**config.mk**
```make
export PLATFORM = asap7
export DESIGN_NAME = reg_bank_disp
export DESIGN_NICKNAME = d
export VERILOG_FILES = /design/src/rtl/reg_bank_disp.sv
export SDC_FILE = /design/constraint.sdc
export NUM_CORES = 1
export LEC_CHECK = 0
export BUFFER_PORTS_ARGS = -buffer_cell BUFx2_ASAP7_75t_R
export CAP_MARGIN = 20
export CORE_ASPECT_RATIO = 1.1
export CORE_MARGIN = 1.5
export CORE_UTILIZATION = 58
export CORNER = WC
export DETAILED_ROUTE_END_ITERATION = 12
export PLACE_DENSITY = 0.78
export SLEW_MARGIN = 20
export SYNTH_ARGS = -nofsm -noshare
export SYNTH_HDL_FRONTEND = slang
export SYNTH_SLANG_ARGS = --single-unit
```
**constraint.sdc**
```tcl
# times in ps, capacitances in fF
create_clock -name clk -period 1025 [get_ports clk]
set_input_delay 153.75 -clock clk [delete_from_list [all_inputs] [get_ports clk]]
set_output_delay 153.75 -clock clk [all_outputs]
set_load 2 [all_outputs]
```
**src/rtl/reg_bank_disp.sv**
```systemverilog
// Register bank with two combinational read ports, one write port and a
// multiplexed 7-segment hex display of both read ports.
// Optional macro REGFILE_BYPASS_EN forwards write data to a colliding read port.
module reg_bank_disp #(
    parameter int DATA_W   = 8,
    parameter int ADDR_W   = 4,
    parameter int SCAN_DIV = 50000
) (
    input  logic                  clk,
    input  logic                  rst,
    input  logic [ADDR_W-1:0]     addrRa,
    input  logic [ADDR_W-1:0]     addrRb,
    input  logic [ADDR_W-1:0]     addrW,
    input  logic [DATA_W-1:0]     datW,
    input  logic                  regWrite,
    output logic [DATA_W-1:0]     datOutRa,
    output logic [DATA_W-1:0]     datOutRb,
    output logic [6:0]            SSeg,
    output logic [DATA_W/2-1:0]   An
);

    localparam int DIGITS = DATA_W / 2;
    localparam int HALF   = DIGITS / 2;
    localparam int IDX_W  = (DIGITS > 1) ? $clog2(DIGITS) : 1;
    localparam int DEPTH  = 2 ** ADDR_W;

    logic [DATA_W-1:0] regs [DEPTH];
    logic [31:0]       scan_cnt;
    logic [IDX_W-1:0]  digit_idx;
    logic [3:0]        nibble;
    logic [6:0]        seg_code;
    logic              scan_wrap;

    always_ff @(posedge clk) begin
        if (!rst) begin
            for (int i = 0; i < DEPTH; i++) begin
                regs[i] <= '0;
            end
        end else if (regWrite) begin
            regs[addrW] <= datW;
        end
    end

`ifdef REGFILE_BYPASS_EN
    assign datOutRa = (regWrite && (addrRa == addrW)) ? datW : regs[addrRa];
    assign datOutRb = (regWrite && (addrRb == addrW)) ? datW : regs[addrRb];
`else
    assign datOutRa = regs[addrRa];
    assign datOutRb = regs[addrRb];
`endif

    // Lower digit indices show port A nibbles, upper indices show port B.
    always_comb begin
        nibble = '0;
        for (int i = 0; i < HALF; i++) begin
            if (digit_idx == IDX_W'(i)) begin
                nibble = datOutRa[i*4 +: 4];
            end
            if (digit_idx == IDX_W'(i + HALF)) begin
                nibble = datOutRb[i*4 +: 4];
            end
        end
    end

    always_comb begin
        seg_code = 7'h7F;
        case (nibble)
            4'h0: seg_code = 7'h40;
            4'h1: seg_code = 7'h79;
            4'h2: seg_code = 7'h24;
            4'h3: seg_code = 7'h30;
            4'h4: seg_code = 7'h19;
            4'h5: seg_code = 7'h12;
            4'h6: seg_code = 7'h02;
            4'h7: seg_code = 7'h78;
            4'h8: seg_code = 7'h00;
            4'h9: seg_code = 7'h10;
            4'hA: seg_code = 7'h08;
            4'hB: seg_code = 7'h03;
            4'hC: seg_code = 7'h46;
            4'hD: seg_code = 7'h21;
            4'hE: seg_code = 7'h06;
            4'hF: seg_code = 7'h0E;
            default: seg_code = 7'h7F;
        endcase
    end

    assign scan_wrap = (scan_cnt == 32'(SCAN_DIV - 1));

    // The digit at digit_idx is latched onto the outputs as the index advances.
    always_ff @(posedge clk) begin
        if (!rst) begin
            scan_cnt  <= '0;
            digit_idx <= '0;
            An        <= '1;
            SSeg      <= 7'h7F;
        end else if (scan_wrap) begin
            scan_cnt  <= '0;
            An        <= ~(DIGITS'(1) << digit_idx);
            SSeg      <= seg_code;
            digit_idx <= (digit_idx == IDX_W'(DIGITS - 1)) ? '0 : digit_idx + IDX_W'(1);
        end else begin
            scan_cnt <= scan_cnt + 32'd1;
        end
    end

endmodule

```
==> impl_metrics.ini, run 1 <==
[status]
status = finished, final reports clean

[final_layout]
area_growth_pct = 7.21
multi_input_area_sq_um = 78.1
antenna_cells = 0
layout-drive-gt1-share = 0.263
final_common_cell = NAND2x1
final_cell_mix = NAND2x1, DFFHQNx1, AND3x1
layout.nets = 1233
seqCellArea_sq_um = 50.4
fillCellCount = 1301

[worst_setup_path]
r2r-start = scan_cnt[4]
crit_arrival_ps = 913
start_kind = flop
r2r-end = scan_cnt[31]
setup.worst_path.start = scan_cnt[4]
path_buf_inv = 0
r2r_cells = 8
r2r_slack_ps = 218
worstSetupPathType = flop to flop
cp.depth = 8
cpMostUsedCell = OR5x1
end_kind = flop
crit_slowest_cell = OR5x1
crit_fanout = 9
endpoint = scan_cnt[31]
worst_path_largest_cell_delay_ps = 120
cp_data_required_time_ps = 1130
crit_family = simple AND/OR/NAND/NOR gates
crit_chain = OR5x1, OR5x1, OR4x1, OR5x1, OR5x1, OR4x1, XOR2x2, AND2x4

[routing]
vias = 10800
drtAntennaViolNets = 0
drt_iter0_markers = 470
via_per_inst = 8.05
wl_um = 3290
firstDrtPassIters = 5
wire_per_inst_um = 2.45
drc_errors = 0

[sta]
finClkSkew_ps = 9.15
hold_viol = 0
min_period_ps = 807
setup_violations = 0
slew_headroom = 0.258
setup_slack_ps = 218
max_freq_mhz = 1240
post-route-period-util = 0.788
finalSetupTns_ps = 0
final_max_slew_viol_count = 0
tightestPinTransition_ps = 237
rsz0062_at_grt = false

[grt]
track_usage = 0.113
grt_max_degree = 97
grt-ovfl-total = 0
grt_pass1_wl_um = 4990
grt_pass1_vias = 9517

[floorplan]
rows = 60
start_util = 0.587
core_area_sq_um = 241
die-area_sq_um = 346
dieHeight_um = 19.4
io_pins = 50
die_w_um = 17.9

[synthesis]
synth.ff_latch_count = 173
yosysWarnings = 1
synthArstFlopShare = 0
synth-main-ff-cell = DFFHQNx1
synth_nets = 1236
yosysUniqueCellTypes = 26
synth_area_sq_um = 141
netlist_instances = 1213
syn_avg_cell_area_sq_um = 0.116
yosysSeqAreaShare = 0.357

[hold_path]
worstHoldStart = SSeg[4]
hold_path_class = flop to flop

[pwr]
power_density_nw_per_um2 = 2410
ir_drop_uv = 1160
power_leakage_nw = 1900

[cts]
cts_buffers = 17
htreeDepth = 4
tritoncts = done
clockBufferDepth = 2
clk_pin_slew_ps = 28
clock_latency_ps = 128
cts-resized-gates = 0
cts_num_sinks = 173
cts-root-buf = BUFx4
postCtsSetupBuffers = 0
cts_hold_buf = 0

[placed_design]
place.gp.congestion = 0.572
port_buffers = 49
hpwlAfterDp_um = 2290
pre_cts_ws_ps = 206

[run]
max_cap_violations = 0
==> sequential cells by signal, indices dropped and copies added, names as in the netlist <==
signal	cells
digit_idx	2
SSeg	7
regs	128
scan_cnt	32
An	4
==> final cells by class <==
class / instances / area share
Multi-Input combinational cell: 806 / 0.516
Timing Repair Buffer: 59 / 0.0343
Clock inverter: 10 / 0.0159
Clock buffer: 22 / 0.0331
Sequential cell: 173 / 0.333
Tap cell: 120 / 0.0231
Inverter: 153 / 0.0442
==> stage by stage <==
step	hold slack, ps	instances	power (W)	area [sq um]	utilization
final	77.3	1343	0.000365	151	0.629
after global routing	79.4	1343	0.000372	151	0.629
after CTS	78.1	1341	0.000365	151	0.626
after detailed placement	78.0	1309	0.000214	143	0.596
after global placement	77.4	1305	0.000213	143	0.593
after floorplan	75.0	1213	0.000206	141	-
==> per-layer routing <==
metal | GRT usage | vias up | wire length (um)
M1 | - | 4232 | -
M2 | 0.270 | 5629 | 1150
M3 | 0.229 | 894 | 1600
M4 | 0.0286 | 58 | 479
M5 | 0.0191 | 0 | 53
M6 | 0 | 0 | 0
M7 | 0 | - | 0
==> cell families after synthesis <==
kind of cell    share of synthesized area
simple gates                        0.287
compound gates                      0.259
flops                               0.357
buf+inv                            0.0894
xor+xnor                          0.00795
==> worst min-delay path by stage <==
stage | end | cells past startpoint
floorplan | SSeg[4] | 1
global placement | SSeg[4] | 1
detailed placement | SSeg[4] | 1
CTS | SSeg[4] | 1
global route | SSeg[4] | 1
finish | SSeg[4] | 1
==> synthesized netlist by cell type (5+ instances only) <==
library cell,instances,share of area
XOR2x2,6,0.0068
OA211x2,130,0.11
NAND2x1,179,0.11
AO21x1,156,0.097
AOI21x1,10,0.0083
AND2x2,42,0.026
NOR2x1,6,0.0037
OA33x2,32,0.033
AND4x1,15,0.011
BUFx2,80,0.041
OAI21x1,8,0.0066
OR5x1,5,0.0041
OR4x1,6,0.0043
DFFHQNx1,173,0.36
AND3x1,161,0.10
OR2x2,17,0.011
INVx1,153,0.047
OR3x1,22,0.014
==> power by group <==
group          switching [W]  total [W]  internal [W]
sequential        0.00000146   0.000162      0.000160
combinational      0.0000260  0.0000476     0.0000202
clock              0.0000683   0.000156     0.0000875
Power figures use the tool's default switching activity.
==> run 2, diff against run 1 <==
Settings changed: ABC_AREA set to 1, CORE_UTILIZATION 58 to 57, PLACE_DENSITY 0.78 to 0.79.
Clock period 1025 ps to 692 ps, I/O delays scaled along.
==> impl_metrics.ini, run 2 <==
[status]
status = finished, final reports clean

[synthesis]
synth_comb_area_leader = compound AO/OA/AOI/OAI gates
yosysWarnings = 1
synth_area_leaders = DFFHQNx1, AOI21x1, AO32x1
synth_largest_area_cell = DFFHQNx1
netlist_instances = 1539
ys_top_cells_by_count = INVx1, BUFx2, DFFHQNx1
synth-main-ff-cell = DFFHQNx1
yosysUniqueCellTypes = 36
syn_avg_cell_area_sq_um = 0.112
synth_area_sq_um = 173
synth.most_common_cell = INVx1
synth_nets = 1562
synthArstFlopShare = 0
synth_xor_area_frac = 0.00372
yosys.area_share.adder = 0
yosysSeqAreaShare = 0.292
synth.ff_latch_count = 173
synthSimpleGateAreaFrac = 0.207
yosys.area.top_type_share = 0.292
synth_compound_area_frac = 0.330

[floorplan]
die_w_um = 19.6
core_area_sq_um = 300
dieHeight_um = 21.3
rows = 67
start_util = 0.576
io_pins = 50
die-area_sq_um = 416

[pwr]
switching_share = 0.297
clkPwrFrac = 0.385
power.total_w = 0.000541
p_sw_w = 0.000161
power_frac_comb = 0.173
power_density_nw_per_um2 = 3160
power_leakage_nw = 1900
cell_internal_pwr_w = 0.000379
ir_drop_uv = 2510
seqPwrFrac = 0.442

[worst_setup_path]
cp_data_required_time_ps = 797
worstSetupPathType = flop to flop
crit_fanout = 8
start_kind = flop
end_kind = flop
crit_arrival_ps = 694

[final_layout]
area_growth_pct = -0.743
layout-drive-gt1-share = 0.151
regMostFlops = regs
final_common_cell = INVx1
fin_util = 0.571
largest_reg_flops = 128
reg_top3 = regs (128), scan_cnt (32), SSeg (7)
final_cell_mix = INVx1, DFFHQNx1, AOI21x1
layout.nets = 1443
instances_no_fill = 1567
antenna_cells = 0

[sta]
tightestPinTransition_ps = 231
post-route-period-util = 0.851
max_freq_mhz = 1700
hold_viol = 0
slew_headroom = 0.279
setup_violations = 0
final_max_slew_viol_count = 0
finClkSkew_ps = 9.57
rsz0062_at_grt = false
holdWs_ps = 36.9
min_period_ps = 589
finalSetupTns_ps = 0

[grt]
grt_pass1_vias = 11300
grt-ovfl-total = 0
grt_pass1_wl_um = 6040
grt_max_degree = 46
track_usage = 0.114

[cts]
clockBufferDepth = 2
cts-resized-gates = 0
htreeDepth = 4
clk_pin_slew_ps = 26
cts_num_sinks = 173
tritoncts = done
postCtsSetupBuffers = 0
clock_latency_ps = 129
cts_buffers = 17
cts-root-buf = BUFx4
cts_hold_buf = 0

[routing]
via_per_inst = 8.13
drtAntennaViolNets = 0
drc_errors = 0
wl_um = 3960
vias = 12700
wire_per_inst_um = 2.53
drt_iter0_markers = 301
firstDrtPassIters = 4

[placed_design]
place_inst = 1535
hpwlAfterDp_um = 2660
place.gp.congestion = 0.585
port_buffers = 49

[hold_path]
hold_path_class = input pin to flop

[run]
max_cap_violations = 0
## run 2: changes by cell type after synthesis, moves of 81 or more
cell	change
AND3x1	-130
AO21x1	-99
AO32x1	+128
AOI21x1	+150
BUFx2	+108
INVx1	+81
NOR2x1	+120
OA211x2	-130
OAI21x1	+110
## run 2: area by class of cell
cell class              instances  area (sq um)
fillers                      1515           129
multi-input cells             902          93.2
flip-flops and latches        173          50.4
inverters                     241          10.7
repair buffers                 85          6.74
clock buffers                  22          4.40
well taps                     134          3.91
clock inverters                10          1.88
## run 2: per-stage QoR
step	setup slack (ps)	cell area [sq um]
final	103	171
after global routing	80.9	171
after CTS	104	171
after detailed placement	42.0	165
after global placement	47.6	165
after floorplan	168	173
## run 2: cells by family (layout without fill, tap and decap cells)
family	Yosys count	in the layout
AOI/OAI and AO/OA	504	504
buffers and inverters	464	358
xor gates and xnor gates	4	4
DFF	173	173
and+or+nand+nor	394	394
## run 2: critical path, stage by stage (launching register included)
cell	delay (ps)
DFFHQNx1	131
NOR2x1	91
INVx1	84
NOR3x1	60
AOI21x1	78
NOR2x1	54
AOI21x1	27
NAND2x1	19
OAI21x1	18
## run 2: power by group through the flow
| stage | Sequential, W | Combinational [W] | Clock (W) |
|---|---|---|---|
| 2_1_floorplan | 0.000247 | 0.0000809 | 0 |
| 3_3_place_gp | 0.000247 | 0.0000915 | 0 |
| 3_5_place_dp | 0.000247 | 0.0000923 | 0 |
| 4_1_cts | 0.000239 | 0.0000925 | 0.000208 |
| 5_1_grt | 0.000239 | 0.0000971 | 0.000217 |
| 6_report | 0.000239 | 0.0000938 | 0.000209 |
## run 2: layer usage
metal / GRT usage / up-vias / routed length [um]
M3: 0.236 / 1089 / 1950
M6: 0.00253 / 0 / 12
M2: 0.259 / 6763 / 1270
M5: 0.0208 / 6 / 88
M1: - / 4774 / -
M4: 0.0368 / 107 / 647
M7: 0 / - / 0
## run 2: path summary, 6_finish.rpt
kind	from	end	slack, ps	cells past startpoint
setup / recovery	digit_idx[1]	SSeg[3]	103	8
hold / removal	rst	digit_idx[1]	37	2
setup reg to reg	digit_idx[1]	SSeg[3]	103	8
hold reg to reg	An[3]	An[3]	78	1
==> run 3, diff against run 2 <==
Clock period 692 ps to 470 ps, I/O delays scaled along.
==> impl_metrics.ini, run 3 (synthesized netlist as in run 2, its figures left out) <==
[status]
status = finished, violations left
violations = negative setup slack

[routing]
wire_per_inst_um = 2.33
wl_um = 4170
via_per_inst = 7.69
vias = 13700
drc_errors = 0
drtAntennaViolNets = 0
firstDrtPassIters = 4
drt_iter0_markers = 241

[pwr]
power_frac_comb = 0.194
power_leakage_nw = 2340
switching_share = 0.285
power_density_nw_per_um2 = 4430
cell_internal_pwr_w = 0.000606
ir_drop_uv = 5240
seqPwrFrac = 0.413
clkPwrFrac = 0.392
p_sw_w = 0.000243

[worst_setup_path]
cp_data_required_time_ps = 400
r2r_cells = 13
crit_chain = AO21x1, OAI21x1, OAI21x1, NOR2x1, INVx1, NAND2x1, BUFx3
r2r_slack_ps = -6
crit_family = flip-flops
cp.depth = 7
start_kind = flop
r2r-end = SSeg[3]
crit_fanout = 3
end_kind = primary output
crit_slowest_cell = DFFHQNx1
cpMostUsedCell = OAI21x1
crit_arrival_ps = 419
r2r-start = regs[0][6]
path_buf_inv = 2
worstSetupPathType = flop to primary output
worst_path_largest_cell_delay_ps = 93

[cts]
cts_num_sinks = 173
clock_latency_ps = 127
tritoncts = done
clockBufferDepth = 2
cts-root-buf = BUFx4
cts_buffers = 17
htreeDepth = 4
clk_pin_slew_ps = 27

[sta]
slew_headroom = 0.408
final_max_slew_viol_count = 0
setup_violations = 14
holdWs_ps = 13.3
min_period_ps = 489
rsz0062_at_grt = true
hold_viol = 0
post-route-period-util = 1.04
finClkSkew_ps = 8.02
tightestPinTransition_ps = 189
max_freq_mhz = 2040
setup_slack_ps = -19.5

[final_layout]
reg_top3 = regs (128), scan_cnt (32), SSeg (7)
area_growth_pct = 11.4
final_common_cell = BUFx2
instances_no_fill = 1786
layout-drive-gt1-share = 0.289
regMostFlops = regs
seqCellArea_sq_um = 50.4
multi_input_area_sq_um = 94.0
antenna_cells = 0
fillCellCount = 1407
layout.nets = 1662
fin_util = 0.641
final_cell_mix = BUFx2, INVx1, DFFHQNx1
largest_reg_flops = 128

[placed_design]
place.gp.congestion = 0.609
place_inst = 1674
pre_cts_ws_ps = -80.0
hpwlAfterDp_um = 2950
port_buffers = 49

[floorplan]
io_pins = 50
core_area_sq_um = 300
start_util = 0.576
dieHeight_um = 21.3
die-area_sq_um = 416
die_w_um = 19.6
rows = 67

[hold_path]
hold_path_class = input pin to flop
hold_path_end = regs[12][7]
worstHoldStart = datW[7]
worstHoldPathCells = 2

[grt]
grt_pass1_wl_um = 6370
grt_max_degree = 37
track_usage = 0.119
grt-ovfl-total = 0
grt_pass1_vias = 12300

[run]
max_cap_violations = 0
run 3: how the worst max path moves through the flow:
stage	startpoint	end	slack (ps)
2_1_floorplan	addrRb[0]	SSeg[3]	-12
3_3_place_gp	addrRa[0]	SSeg[1]	-72
3_5_place_dp	addrRa[0]	SSeg[2]	-80
4_1_cts	regs[1][2]	datOutRa[2]	-23
5_1_grt	regs[3][2]	datOutRa[2]	-41
6_report	regs[7][6]	datOutRb[6]	-19
run 3: layer usage:
layer  up-vias  routed length [um]  track usage
M7           -                   0            0
M1        5211                   -            -
M2        7371                1340        0.269
M5           0                  61       0.0166
M6           0                   0            0
M4          70                 610       0.0276
M3        1079                2160        0.259
run 3: area by class of cell:
class / count / area share
Clock buffer: 22 / 0.0265
Inverter: 241 / 0.0586
Clock inverter: 10 / 0.00842
Sequential cell: 173 / 0.262
Tap cell: 134 / 0.0203
Timing Repair Buffer: 304 / 0.135
Multi-Input combinational cell: 902 / 0.489
run 3: worst reg2reg max path: stages (launching register included):
cell and delay, ps:
DFFHQNx1 91, BUFx3 39, AOI21x1 19, AOI21x1 24, OAI21x1 23, NAND2x1 29, NAND2x2 28, BUFx3 30
AOI21x1 14, AOI21x1 56, NOR2x1 42, AOI21x1 25, NAND2x1 18, OAI21x1 19
run 3: what timing repair did:
action	4_1_cts	5_1_grt
pin swaps	120	63
setup buffers	85	29
endpoints found under the hold margin	0	0
resized for setup	52	20
endpoints found under the setup margin	16	47
hold buffers	0	0
run 3: power by group through the flow:
stage               Sequential (W)  Combinational [W]  Clock (W)
floorplan                 0.000364           0.000119          0
CTS                       0.000352           0.000160   0.000334
global placement          0.000364           0.000152          0
global route              0.000352           0.000171   0.000345
detailed placement        0.000364           0.000153          0
finish                    0.000352           0.000165   0.000334
run 3: metrics by stage:
stage	setup TNS, ps	cell area [sq um]	power [W]
floorplan	-34.5	173	0.000483
finish	-99.3	192	0.000851
global route	-544	192	0.000868
global placement	-541	178	0.000516
detailed placement	-609	178	0.000517
CTS	-146	190	0.000845
